The PDK used here is IHP SG13G2 with a modified .lib file: the timing, capacitance and power values were changed, while the .lef, .gds and wire RC files are unchanged. All results below are for the modified .lib, and differ from what the original PDK gives.

## src/rtl/dmem_sched.sv

```systemverilog
// Data-memory port scheduler: serialises dual-slot memory ops onto one BRAM port and tags returning loads.
// Optional statistics counters (conflict_cnt, ld_cnt) are enabled with `define DMEM_SCHED_STATS_EN.
module dmem_sched #(
   parameter int ADDR_W  = 16,
   parameter int MEM_LAT = 2
) (
   input  logic              clk,
   input  logic              rst,
   input  logic              in_valid,
   input  logic              flush,
   input  logic              u_req,
   input  logic              l_req,
   input  logic              u_we,
   input  logic              l_we,
   input  logic [ADDR_W-1:0] u_addr,
   input  logic [ADDR_W-1:0] l_addr,
   input  logic [31:0]       u_wdata,
   input  logic [31:0]       l_wdata,
   input  logic [4:0]        u_rt,
   input  logic [4:0]        l_rt,
   output logic              stall,
   output logic              mem_en,
   output logic              mem_we,
   output logic [ADDR_W-1:0] mem_addr,
   output logic [31:0]       mem_wdata,
   input  logic [31:0]       mem_rdata,
   output logic              ld_valid,
   output logic              ld_slot,
   output logic [4:0]        ld_rt,
`ifdef DMEM_SCHED_STATS_EN
   output logic [31:0]       conflict_cnt,
   output logic [31:0]       ld_cnt,
`endif
   output logic [31:0]       ld_data
);

   typedef enum logic {IDLE, SECOND} state_t;

   state_t            state;
   logic              lat_we;
   logic [ADDR_W-1:0] lat_addr;
   logic [31:0]       lat_wdata;
   logic [4:0]        lat_rt;

   logic              issue;
   logic              issue_slot;
   logic [4:0]        issue_rt;
   logic              load_issue;

   // Each entry is {valid, slot, rt}; the tail lines up with mem_rdata.
   logic [6:0]        pipe [MEM_LAT];

   // Outputs are gated by rst so they drop to reset values the moment reset rises.
   always_comb begin
      stall      = 1'b0;
      issue      = 1'b0;
      issue_slot = 1'b0;
      issue_rt   = '0;
      mem_we     = 1'b0;
      mem_addr   = '0;
      mem_wdata  = '0;
      if (!rst) begin
         if (state == SECOND) begin
            if (!flush) begin
               issue      = 1'b1;
               issue_slot = 1'b1;
               issue_rt   = lat_rt;
               mem_we     = lat_we;
               mem_addr   = lat_addr;
               mem_wdata  = lat_wdata;
            end
         end else if (in_valid) begin
            stall = u_req & l_req;
            if (u_req) begin
               issue     = 1'b1;
               issue_rt  = u_rt;
               mem_we    = u_we;
               mem_addr  = u_addr;
               mem_wdata = u_wdata;
            end else if (l_req) begin
               issue      = 1'b1;
               issue_slot = 1'b1;
               issue_rt   = l_rt;
               mem_we     = l_we;
               mem_addr   = l_addr;
               mem_wdata  = l_wdata;
            end
         end
      end
   end

   assign mem_en     = issue;
   assign load_issue = issue & ~mem_we;

   always_ff @(posedge clk or posedge rst) begin
      if (rst) begin
         state     <= IDLE;
         lat_we    <= 1'b0;
         lat_addr  <= '0;
         lat_wdata <= '0;
         lat_rt    <= '0;
      end else begin
         case (state)
            IDLE: begin
               if (stall) begin
                  lat_we    <= l_we;
                  lat_addr  <= l_addr;
                  lat_wdata <= l_wdata;
                  lat_rt    <= l_rt;
                  state     <= SECOND;
               end
            end
            default: state <= IDLE;
         endcase
      end
   end

   always_ff @(posedge clk or posedge rst) begin
      if (rst) begin
         for (int i = 0; i < MEM_LAT; i++) pipe[i] <= '0;
      end else begin
         pipe[0] <= load_issue ? {1'b1, issue_slot, issue_rt} : 7'd0;
         for (int i = 1; i < MEM_LAT; i++) pipe[i] <= pipe[i-1];
      end
   end

   assign {ld_valid, ld_slot, ld_rt} = pipe[MEM_LAT-1];
   assign ld_data = mem_rdata;

`ifdef DMEM_SCHED_STATS_EN
   always_ff @(posedge clk or posedge rst) begin
      if (rst) begin
         conflict_cnt <= '0;
         ld_cnt       <= '0;
      end else begin
         if (stall)      conflict_cnt <= conflict_cnt + 32'd1;
         if (load_issue) ld_cnt       <= ld_cnt + 32'd1;
      end
   end
`endif

endmodule

```

## config.mk

```make
export PLATFORM = ihp-sg13g2
export DESIGN_NAME = dmem_sched
export DESIGN_NICKNAME = d
export VERILOG_FILES = /design/src/rtl/dmem_sched.sv
export SDC_FILE = /design/constraint.sdc
export NUM_CORES = 1
export LEC_CHECK = 0
export CORE_MARGIN = 24
export CORE_UTILIZATION = 27
export DETAILED_ROUTE_END_ITERATION = 12
export DONT_BUFFER_PORTS = 1
export GPL_TIMING_DRIVEN = 0
export LIB_FILES = /design/modified/sg13g2_stdcell_typ_1p20V_25C.lib
export PLACE_DENSITY = 0.4
export SYNTH_ARGS = -nofsm -noshare
export SYNTH_HDL_FRONTEND = slang
export SYNTH_SLANG_ARGS = --single-unit
```

## constraint.sdc

```tcl
create_clock -name clk -period 4.1 [get_ports clk]
set_input_delay 0.205 -clock clk [delete_from_list [all_inputs] [get_ports clk]]
set_output_delay 0.205 -clock clk [all_outputs]
set_load 0.1 [all_outputs]
```

## ihp-sg13g2_excerpts/config.mk

```make
# Excerpt of ihp-sg13g2/config.mk
# A value set with ?= is a default, which the design's own settings replace.
export DONT_USE_CELLS += \
sg13g2_lgcp_1 \
sg13g2_sighold \
sg13g2_slgcp_1 \
sg13g2_dfrbp_2
export IO_PLACER_V ?= Metal2
export IO_PLACER_H ?= Metal3
export CORE_MARGIN ?= 17.5
export PLACE_DENSITY ?= 0.65
export MIN_ROUTING_LAYER    ?= Metal2
export MAX_ROUTING_LAYER    ?= Metal5
```

## ihp-sg13g2_excerpts/tech.lef

```lef
# Excerpt of ihp-sg13g2/lef/sg13g2_tech.lef
LAYER Metal1
  TYPE ROUTING ;
  DIRECTION HORIZONTAL ;
  PITCH 0.42 ;
  WIDTH 0.16 ;
END Metal1
LAYER Metal2
  TYPE ROUTING ;
  DIRECTION VERTICAL ;
  PITCH 0.48 ;
  WIDTH 0.20 ;
END Metal2
LAYER Metal3
  TYPE ROUTING ;
  DIRECTION HORIZONTAL ;
  PITCH 0.42 ;
  WIDTH 0.20 ;
END Metal3
LAYER Metal4
  TYPE ROUTING ;
  DIRECTION VERTICAL ;
  PITCH 0.48 ;
  WIDTH 0.20 ;
END Metal4
LAYER Metal5
  TYPE ROUTING ;
  DIRECTION HORIZONTAL ;
  PITCH 0.42 ;
  WIDTH 0.20 ;
END Metal5
# Excerpt of ihp-sg13g2/lef/sg13g2_stdcell.lef
SITE CoreSite
  CLASS CORE ;
  SIZE 0.48 BY 3.78 ;
END CoreSite
```

## ihp-sg13g2_excerpts/setRC.tcl

```tcl
# Excerpt of ihp-sg13g2/setRC.tcl
# kohm/um and pF/um, for estimates until the routed wires are extracted.
set_layer_rc -layer Metal2 -resistance 2.53519E-03 -capacitance 1.69121E-04
set_layer_rc -layer Metal3 -resistance 1.54329E-03 -capacitance 1.82832E-04
set_layer_rc -layer Metal4 -resistance 6.31424E-04 -capacitance 1.66454E-04
set_layer_rc -layer Metal5 -resistance 6.84051E-04 -capacitance 8.57431E-05
set_wire_rc -signal -resistance 2.07259E-03 -capacitance 1.73072E-04
set_wire_rc -clock -resistance 2.48603E-03 -capacitance 1.44812E-04
```

## ihp-sg13g2_excerpts/modified/cells.lib

```liberty
/* modified .lib: these are not the original PDK's values */
/* Excerpt of the modified library that the flow read. Cells: for some kinds of gate, the type with
   the most instances after synthesis. It also covers part of the worst setup path after synthesis.
   Some of that path's arcs have their delay table, with only the index points near the path's slews
   and loads. Further tables are examples, with their first few index points only. Everything else
   is left out. */
/* /design/modified/sg13g2_stdcell_typ_1p20V_25C.lib (modified) */
library (sg13g2_stdcell_typ_1p20V_25C) {
  delay_model : table_lookup;
  capacitive_load_unit (1,pf);
  leakage_power_unit : "1pW";
  time_unit : "1ns";
  voltage_unit : "1V";
  input_threshold_pct_fall : 50;
  input_threshold_pct_rise : 50;
  nom_voltage : 1.2;
  output_threshold_pct_fall : 50;
  output_threshold_pct_rise : 50;
  slew_lower_threshold_pct_fall : 20;
  slew_lower_threshold_pct_rise : 20;
  slew_upper_threshold_pct_fall : 80;
  slew_upper_threshold_pct_rise : 80;
  power_lut_template (POWER_7x7ds1) {
    variable_1 : input_transition_time;
    variable_2 : total_output_net_capacitance;
  }
  lu_table_template (TIMING_DELAY_7x7ds1) {
    variable_1 : input_net_transition;
    variable_2 : total_output_net_capacitance;
  }
  power_lut_template (passive_POWER_7x1ds1) {
    variable_1 : input_transition_time;
  }
  cell (sg13g2_a22oi_1) {
    area : 10.8486;
    cell_leakage_power : 140.254;
    pin (Y) {
      direction : "output";
      function : "!((A1*A2)+(B1*B2))";
      timing () {
        related_pin : "A1";
        timing_sense : negative_unate;
        timing_type : combinational;
        cell_rise (TIMING_DELAY_7x7ds1) {
          index_1 ("0.0186, 0.0966");
          index_2 ("0.001, 0.0234, 0.039");
          values ( \
            "0.0351489, 0.120607, 0.179232", \
            "0.0533182, 0.142256, 0.201123" \
          );
        }
      }
      internal_power () {
        related_pin : "B2";
        rise_power (POWER_7x7ds1) {
          index_1 ("0.0186, 0.0966, 0.174");
          index_2 ("0.001, 0.0234, 0.039");
          values ( \
            "0.00338036, 0.00369956, 0.00368416", \
            "0.00303444, 0.00340418, 0.00348311", \
            "0.0031029, 0.00337883, 0.00336768" \
          );
        }
      }
    }
    pin (A1) {
      direction : "input";
      capacitance : 0.00403469;
    }
    pin (A2) {
      direction : "input";
      capacitance : 0.0040244;
    }
    pin (B1) {
      direction : "input";
      capacitance : 0.00394923;
    }
    pin (B2) {
      direction : "input";
      capacitance : 0.00392001;
    }
  }
  cell (sg13g2_and2_1) {
    area : 9.072;
    cell_leakage_power : 129.353;
    pin (X) {
      direction : "output";
      function : "(A*B)";
      timing () {
        related_pin : "A";
        timing_sense : positive_unate;
        timing_type : combinational;
        cell_rise (TIMING_DELAY_7x7ds1) {
          index_1 ("0.6408, 1.263, 2.5074");
          index_2 ("0.039, 0.0648, 0.108, 0.18");
          values ( \
            "0.326082, 0.400079, 0.523785, 0.731941", \
            "0.396073, 0.470288, 0.593608, 0.800541", \
            "0.497451, 0.572578, 0.697531, 0.904947" \
          );
        }
      }
    }
    pin (A) {
      direction : "input";
      capacitance : 0.00287309;
    }
    pin (B) {
      direction : "input";
      capacitance : 0.00286582;
    }
  }
  cell (sg13g2_and3_1) {
    area : 12.7008;
    pin (X) {
      direction : "output";
      function : "(A*B*C)";
      timing () {
        related_pin : "A";
        timing_sense : positive_unate;
        timing_type : combinational;
        cell_rise (TIMING_DELAY_7x7ds1) {
          index_1 ("0.3294, 0.6408, 1.263");
          index_2 ("0.001, 0.0234, 0.039");
          values ( \
            "0.185592, 0.26876, 0.31489", \
            "0.235078, 0.326017, 0.372262", \
            "0.301981, 0.407516, 0.454775" \
          );
        }
      }
    }
    pin (A) {
      direction : "input";
      capacitance : 0.00286536;
    }
    pin (B) {
      direction : "input";
      capacitance : 0.00284128;
    }
    pin (C) {
      direction : "input";
      capacitance : 0.0028504;
    }
  }
  cell (sg13g2_buf_1) {
    area : 7.2576;
    cell_leakage_power : 172.095;
    pin (X) {
      direction : "output";
      function : "A";
      timing () {
        related_pin : "A";
        timing_sense : positive_unate;
        timing_type : combinational;
        cell_fall (TIMING_DELAY_7x7ds1) {
          index_1 ("0.0186, 0.0966");
          index_2 ("0.001, 0.0234");
          values ( \
            "0.0505904, 0.103575", \
            "0.082062, 0.136451" \
          );
        }
      }
    }
    pin (A) {
      direction : "input";
      capacitance : 0.00294241;
    }
  }
  cell (sg13g2_dfrbpq_1) {
    area : 48.9888;
    cell_leakage_power : 791.3;
    pin (Q) {
      direction : "output";
      function : "IQ";
      timing () {
        related_pin : "CLK";
        timing_sense : non_unate;
        timing_type : rising_edge;
        cell_rise (TIMING_DELAY_7x7ds1) {
          index_1 ("0.0186, 0.0966");
          index_2 ("0.001, 0.0234");
          values ( \
            "0.10004, 0.141796", \
            "0.124085, 0.166209" \
          );
        }
      }
    }
    pin (CLK) {
      direction : "input";
      capacitance : 0.00357289;
      internal_power () {
        rise_power (passive_POWER_7x1ds1) {
          index_1 ("0.0186, 0.0966, 0.174");
          values ( \
            "0.0127038, 0.0122596, 0.0122899" \
          );
        }
      }
    }
    pin (D) {
      direction : "input";
      capacitance : 0.00183131;
    }
    pin (RESET_B) {
      direction : "input";
      capacitance : 0.00656179;
    }
    ff (IQ,IQN) {
      clear : "RESET_B'";
      clocked_on : "CLK";
      next_state : "D";
    }
  }
  cell (sg13g2_inv_1) {
    area : 5.4432;
    cell_leakage_power : 111.516;
    pin (Y) {
      direction : "output";
      function : "!(A)";
      timing () {
        related_pin : "A";
        timing_sense : negative_unate;
        timing_type : combinational;
        cell_rise (TIMING_DELAY_7x7ds1) {
          index_1 ("0.0186, 0.0966");
          index_2 ("0.18, 0.3");
          values ( \
            "0.404175, 0.662604", \
            "0.439567, 0.697485" \
          );
        }
      }
    }
    pin (A) {
      direction : "input";
      capacitance : 0.00306817;
    }
  }
  cell (sg13g2_mux2_1) {
    area : 18.144;
    cell_leakage_power : 413.85;
    pin (X) {
      direction : "output";
      function : "(!S*A0)+(S*A1)";
      timing () {
        related_pin : "A0";
        timing_sense : positive_unate;
        timing_type : combinational;
        cell_rise (TIMING_DELAY_7x7ds1) {
          index_1 ("0.0186, 0.0966");
          index_2 ("0.001, 0.0234, 0.039");
          values ( \
            "0.0482127, 0.0913093, 0.118398", \
            "0.0698852, 0.113185, 0.140333" \
          );
        }
      }
      internal_power () {
        related_pin : "S";
        rise_power (POWER_7x7ds1) {
          index_1 ("0.0186, 0.0966");
          index_2 ("0.001, 0.0234");
          values ( \
            "0.00798756, 0.00832249", \
            "0.00790718, 0.00822512" \
          );
        }
      }
    }
    pin (A0) {
      direction : "input";
      capacitance : 0.00336447;
    }
    pin (A1) {
      direction : "input";
      capacitance : 0.00349038;
    }
    pin (S) {
      direction : "input";
      capacitance : 0.00611088;
    }
  }
  cell (sg13g2_nand2_1) {
    area : 7.2576;
    cell_leakage_power : 103.994;
    pin (Y) {
      direction : "output";
      function : "!(A*B)";
      timing () {
        related_pin : "A";
        timing_sense : negative_unate;
        timing_type : combinational;
        cell_rise (TIMING_DELAY_7x7ds1) {
          index_1 ("0.0186, 0.0966");
          index_2 ("0.001, 0.0234, 0.039");
          values ( \
            "0.0231724, 0.0885975, 0.132698", \
            "0.0445797, 0.132103, 0.177777" \
          );
        }
      }
    }
    pin (A) {
      direction : "input";
      capacitance : 0.00363627;
    }
    pin (B) {
      direction : "input";
      capacitance : 0.00375243;
    }
  }
  cell (sg13g2_nor2b_1) {
    area : 9.072;
    cell_leakage_power : 190.177;
    pin (Y) {
      direction : "output";
      function : "!(A+!B_N)";
      timing () {
        related_pin : "A";
        timing_sense : negative_unate;
        timing_type : combinational;
        cell_rise (TIMING_DELAY_7x7ds1) {
          index_1 ("0.0186, 0.0966, 0.174");
          index_2 ("0.001, 0.0234, 0.039");
          values ( \
            "0.0222529, 0.105895, 0.162701", \
            "0.0367001, 0.128117, 0.184995", \
            "0.0444883, 0.149185, 0.206961" \
          );
        }
      }
    }
    pin (A) {
      direction : "input";
      capacitance : 0.00309889;
    }
    pin (B_N) {
      direction : "input";
      capacitance : 0.00240189;
    }
  }
  cell (sg13g2_or4_1) {
    area : 14.5152;
    cell_leakage_power : 183.681;
    pin (X) {
      direction : "output";
      function : "(A+B+C+D)";
      timing () {
        related_pin : "A";
        timing_sense : positive_unate;
        timing_type : combinational;
        cell_rise (TIMING_DELAY_7x7ds1) {
          index_1 ("0.0186, 0.0966, 0.174");
          index_2 ("0.001, 0.0234, 0.039");
          values ( \
            "0.0722785, 0.146794, 0.194072", \
            "0.118374, 0.192726, 0.24002", \
            "0.150227, 0.225901, 0.273022" \
          );
        }
      }
    }
    pin (A) {
      direction : "input";
      capacitance : 0.00289839;
    }
    pin (B) {
      direction : "input";
      capacitance : 0.00279681;
    }
    pin (C) {
      direction : "input";
      capacitance : 0.00276012;
    }
    pin (D) {
      direction : "input";
      capacitance : 0.00266816;
    }
  }
}
```

# results with the modified .lib
Word-level counts from Yosys, hierarchy flattened
Index checks and enable logic that the tools add are counted.
{ "op_classes": {"mux": 40, "bitwise": 4, "reduce_logical": 1} }
{ "ops": {"columns": ["operator", "count"], "rows": [
  ["2-to-1 mux 32 bit", 6],
  ["2-to-1 mux 16 bit", 6],
  ["2-to-1 mux 5 bit", 6],
  ["2-to-1 mux 1 bit", 21],
  ["2-to-1 mux 7 bit", 1],
  ["bitwise AND 1 bit", 2],
  ["inverter 1 bit", 2],
  ["AND reduction 2 bit", 1]
]} }
{ "totals": {"regBits": 69, "elab_cells": 52} }

Longest topological paths before layout
{ "depth": {"depth_word": 8, "depth_mapped": 7, "mapped_depth_nobuf": 4} }

Worst setup path after synthesis
OpenSTA, ideal clock, no wires.
{ "synth_timing": {"path_kind": "input to register", "startpoint": "in rst", "endpoint": "reg pipe[12] in the netlist's numbering", "setup_ns": 0.079, "arrival_ns": 2.111, "required_time_ns": 4.021, "setup_slack_ns": 1.911, "cell_stages": 4, "path_cell_list": "buf_1 > inv_1 > and2_1 > and3_1"} }
{ "synth_via": {"word_cells_on_any_way": 6, "cone_classes": "mux: 4; bitwise: 2"} }
{ "synth_rtl": {"columns": ["item", "line", "text"], "rows": [
  ["from (decl)", "8", "input logic rst,"],
  ["2-to-1 mux 1 bit", "62", "if (!rst) begin"],
  ["named net mem_en", "22", "output logic mem_en,"],
  ["bitwise AND 1 bit", "93", "assign load_issue = issue & ~mem_we;"],
  ["2-to-1 mux 7 bit", "122", "pipe[0] <= load_issue ? {1'b1, issue_slot, issue_rt} : 7'd0;"],
  ["to (decl)", "51", "logic [6:0] pipe [MEM_LAT];"]
]} }
The timed path passes the listed nets, and every way through them passes these cells.
A chain may end at the register's enable or synchronous reset.

Worst setup path after layout
{ "layout_timing": {"startpoint": "reg state", "endpoint": "out stall"} }
{ "layout_via": {"elab_chain_cells": 2} }
{ "layout_lines": {"columns": ["item", "line", "text"], "rows": [
  ["from (decl)", "39", "state_t state;"],
  ["from (signal assigned)", "97", "state <= IDLE;"],
  ["from (signal assigned)", "110", "state <= SECOND;"],
  ["from (signal assigned)", "113", "default: state <= IDLE;"],
  ["2-to-1 mux 1 bit", "63", "if (state == SECOND) begin"],
  ["2-to-1 mux 1 bit", "62", null],
  ["to (decl)", "21", "output logic stall,"]
]} }
No other way between the ends.

Cells and area after synthesis, for the excerpt's cell types
{ "synth_cells_by_type": {"columns": ["cell_type", "count", "total_area_um2"], "rows": [
  ["dfrbpq_1", 69, 3380.2],
  ["buf_1", 58, 420.9],
  ["mux2_1", 54, 979.8],
  ["a22oi_1", 54, 585.8],
  ["nand2_1", 53, 384.7],
  ["inv_1", 4, 21.8],
  ["and2_1", 3, 27.2],
  ["nor2b_1", 2, 18.1],
  ["or4_1", 1, 14.5],
  ["and3_1", 1, 12.7],
  ["types not in the excerpt (11)", 71, 883.6],
  ["all cells", 370, 6729.4]
]} }

Slew, load and delay along the worst setup path after synthesis
OpenSTA, ideal clock, no wires.
{ "synth_path_start": {"path_kind": "input to register", "port_arrival_ns": 0.2050} }
{ "synth_arcs": {"columns": ["cell_type", "pins", "edge_in_out", "input_slew_ns", "fanout", "load_cap_pF", "cell_delay_ns"], "rows": [
  ["buf_1", "A to X", "fall to fall", 0.0000, 5, 0.0146, 0.0751],
  ["inv_1", "A to Y", "fall to rise", 0.0517, 72, 0.4631, 1.0283],
  ["and2_1", "A to X", "rise to rise", 1.4554, 2, 0.1029, 0.5950],
  ["and3_1", "A to X", "rise to rise", 0.4464, 1, 0.0018, 0.2073]
]} }
{ "synth_path_end": {"arrival_ns": 2.1107, "required_time_ns": 4.0212, "setup_slack_ns": 1.9105} }

# results with the modified .lib
==> results by group <==
Run status
  – Outcome: finished, violations left
  – Failing checks: fanout limit

Routing
  – Final ANT Viol Nets: 0
  – Routed WL per cell: 44.0 um
  – Vias: 3195
  – Metal4 wire len: 299 um
  – Vias per cell: 6.43
  – DRT Wirelength: 21900 um
  – DRC: 0
  – Metal2 Wirelength: ~11000 um
  – Drt first pass iters: 4
  – Iteration-0 DRC Markers: roughly 120
  – Metal3 routed WL: 10700 um

Timing
  – Final setup vio count: 0
  – Max-fanout violation count: 1
  – Final hold vios: 0
  – Relative max-transition margin: between 70% and 80%
  – Worst-case clock skew: 0.00640 ns
  – TNS Setup: 0 ns
  – Final Cycle Share: 65.5%
  – Max frequency: 373 MHz
  – Slew Limit Fails: 0
  – Setup ws final: 1.42 ns
  – Unrepaired setup endpoints after global routing: false
  – Period minus WS final: 2.68 ns
  – Worst slew pin tran: 0.663 ns

Clock tree
  – Clock root buffer: buf_8
  – Sink Count: 69
  – Worst-Skew Late Latency: 0.32 ns
  – CTS tree: built
  – Clk slew on worst S/H paths: 0.03 ns
  – Num CTS Buffers: 17
  – H-tree levels: 4
  – Max Buffers Root-to-Sink: 2
  – CTS-repair resized insts: 0

Layout
  – Most frequent cells in the layout: 98 x buf_1, 69 x dfrbpq_1, 59 x dlygate4sd3_1
  – Final nets: 634
  – Filler cells: ~1500
  – Sequential cell area: about 3400 um2
  – Most common cell after layout, fill and taps aside: buf_1
  – Multi-input gate area: approximately 2600 um2
  – N_diodes: 0
  – Synthesis-to-layout area growth: 31.2%
  – Fin cells: about 500
  – Share of cells above drive strength 1: between 7 and 8%

Worst setup path
  – WP data required: 3.89 ns
  – R2r endpoint: lat_rt[2]
  – R2R depth: 10
  – Setup Crit Path Kind: flop to output port
  – Levels on crit path: 9
  – RR Startpoint: state
  – Nature of the critical path endpoint: output port
  – Crit path arrival time: 2.48 ns
  – Crit-path cells: nor2b_2, and2_1, buf_4, buf_1, and3_2, buf_16, buf_1, buf_16, buf_1
  – CP dominant cell by count: buf_1
  – Crit-path max FO: 8
  – CP startpoint: state
  – Critical Path End: stall
  – Top delay family on crit path: buffers and inverters
  – Slowest stage cell, crit path: buf_1
  – Startpoint Class: flop
  – Setup slack, reg-to-reg: 1.70 ns
  – CP max stage delay: 0.51 ns
  – Crit path buf inv count: 6

Logic synthesis
  – Xor and xnor fraction of the mapped netlist area: 0%
  – Post-Synthesis Cell Area: slightly below 7000 um2
  – Post-Syn Instances: 370
  – Post-synthesis simple-gate area fraction: 7.74%
  – Flops & latches, synth: 69
  – Complex-gate fraction of the synthesized area: 16.4%
  – Post-synthesis sequential area ratio: 50.2%
  – Count of cell types in the netlist: 21
  – Yosys warning total: 1
  – Mean Syn Cell Area: ~18 um2
  – Post-synthesis mux area share: 14.6%
  – Syn_nets: 516
  – Main combinational cell family by area after synthesis: compound AO/OA/AOI/OAI gates

Global route
  – First-pass GRT wire length: 30800 um
  – Grt total ovfl: 0
  – Initial antenna violation count: 0
  – Largest net degree at the start of global routing: 17
  – Total track usage: 6.91%
  – Vias in the first global route: 3517

Flow run
  – Max Cap Violations: 0

Place
  – Placed Instances: 410
  – Number of port buffers: 0
  – DP Worst Slack: approximately 1.4 ns
  – Hpwl dp: 17700 um
  – GP Congestion: 0.650

Floorplan
  – I/O Pins: 236
  – Tap Cells: 0
  – Initial core utilization: around 28%
  – Die H: 206 um
  – DIE AREA: 42400 um2
  – Core box area: 24400 um2
  – Die width: ~210 um
  – Rows: 41

Power
  – Worst vdd ir: 3.87 mV
  – Pleak: 1270 nW
  – PD cells: approximately 270 nW/um2
  – Pwr Total: 0.00241 W

Min path
  – Hold Crit Class: primary input to flop
cells in the mapped netlist:
library cell   n  area share (%)
a21o_1         2            0.38
dfrbpq_1      69              50
inv_1          4            0.32
or2_1          1            0.13
nor2b_2        1            0.19
buf_4          1            0.22
a22oi_1       54             8.7
buf_16         6             4.0
and3_2         1            0.19
nand2b_1       1            0.13
nor2b_1        2            0.27
buf_1         58             6.3
nor3_1         1            0.13
nand4_1        1            0.16
nand2_1       53             5.7
or4_1          1            0.22
mux2_1        54              15
and2_1         3            0.40
and3_1         1            0.19
a21oi_1       54             7.3
buf_2          2            0.27
report_power, final:
part	internal, W	total, W	switching, W
Combinational	0.000105	0.000316	0.000211
Clock	0.000517	0.000819	0.000301
Sequential	0.00122	0.00127	0.0000487
Total	0.00185	0.00241	0.000561
registers in the layout (all words and copies together), names as in the netlist:
signal,flops
state,1
lat_wdata,32
ld_slot,1
ld_valid,1
lat_rt,5
ld_rt,5
pipe,7
lat_we,1
lat_addr,16
how the worst min path moves through the flow:
stage,startpoint,endpoint,cells after the start
floorplan,pipe[7],ld_rt[0],0
global placement,pipe[11],ld_rt[4],0
detailed placement,pipe[11],ld_rt[4],0
CTS,flush,pipe[8],4
global route,l_we,pipe[12],3
finish,l_we,pipe[12],3
kinds of logic (layout without fill, tap and decap cells):
logic type	Yosys count	after routing
AO/OA/AOI/OAI	110	110
multiplexers	54	54
flip-flops	69	69
AND/OR/NAND/NOR	66	66
buffers and inverters	71	198
worst reg2reg max path: stages, from the launching register on:
cell,delay (ns)
dfrbpq_1,0.13
nor2b_2,0.04
and2_1,0.10
buf_4,0.09
buf_1,0.24
and3_2,0.26
buf_16,0.09
buf_1,0.49
buf_16,0.21
buf_1,0.51
mux2_1,0.18
layout make-up:
cell class,count,area share (%)
clock buffers,28,9.61
inverters,4,0.246
plain buffers,67,8.22
multi-input cells,230,29.5
repair buffers,99,14.2
flip-flops and latches,69,38.3
through the flow:
stage               utilization, %  hold slack [ns]  instance area, um2
floorplan                        -            0.117                6730
global placement              27.6            0.118                6730
detailed placement            28.8            0.118                7020
CTS                           36.2           0.0561                8830
global route                  36.2           0.0546                8830
finish                        36.2           0.0804                8830
routing by layer:
layer | up-vias | global-route usage (%) | part of all wire (%)
Metal5 | - | 0 | 0.059
Metal4 | 2 | 0 | 1.4
Metal3 | 58 | 12.0 | 49
Metal2 | 1544 | 16.1 | 50
Metal1 | 1591 | - | -
repair_timing:
| item | in CTS | in global routing |
|---|---|---|
| endpoints found under the hold margin | 59 | 0 |
| setup endpoints to repair | 0 | 0 |
| setup buffers | 0 | 0 |
| hold buffers | 59 | 0 |
No activity file was read; power rests on OpenSTA's default activity.
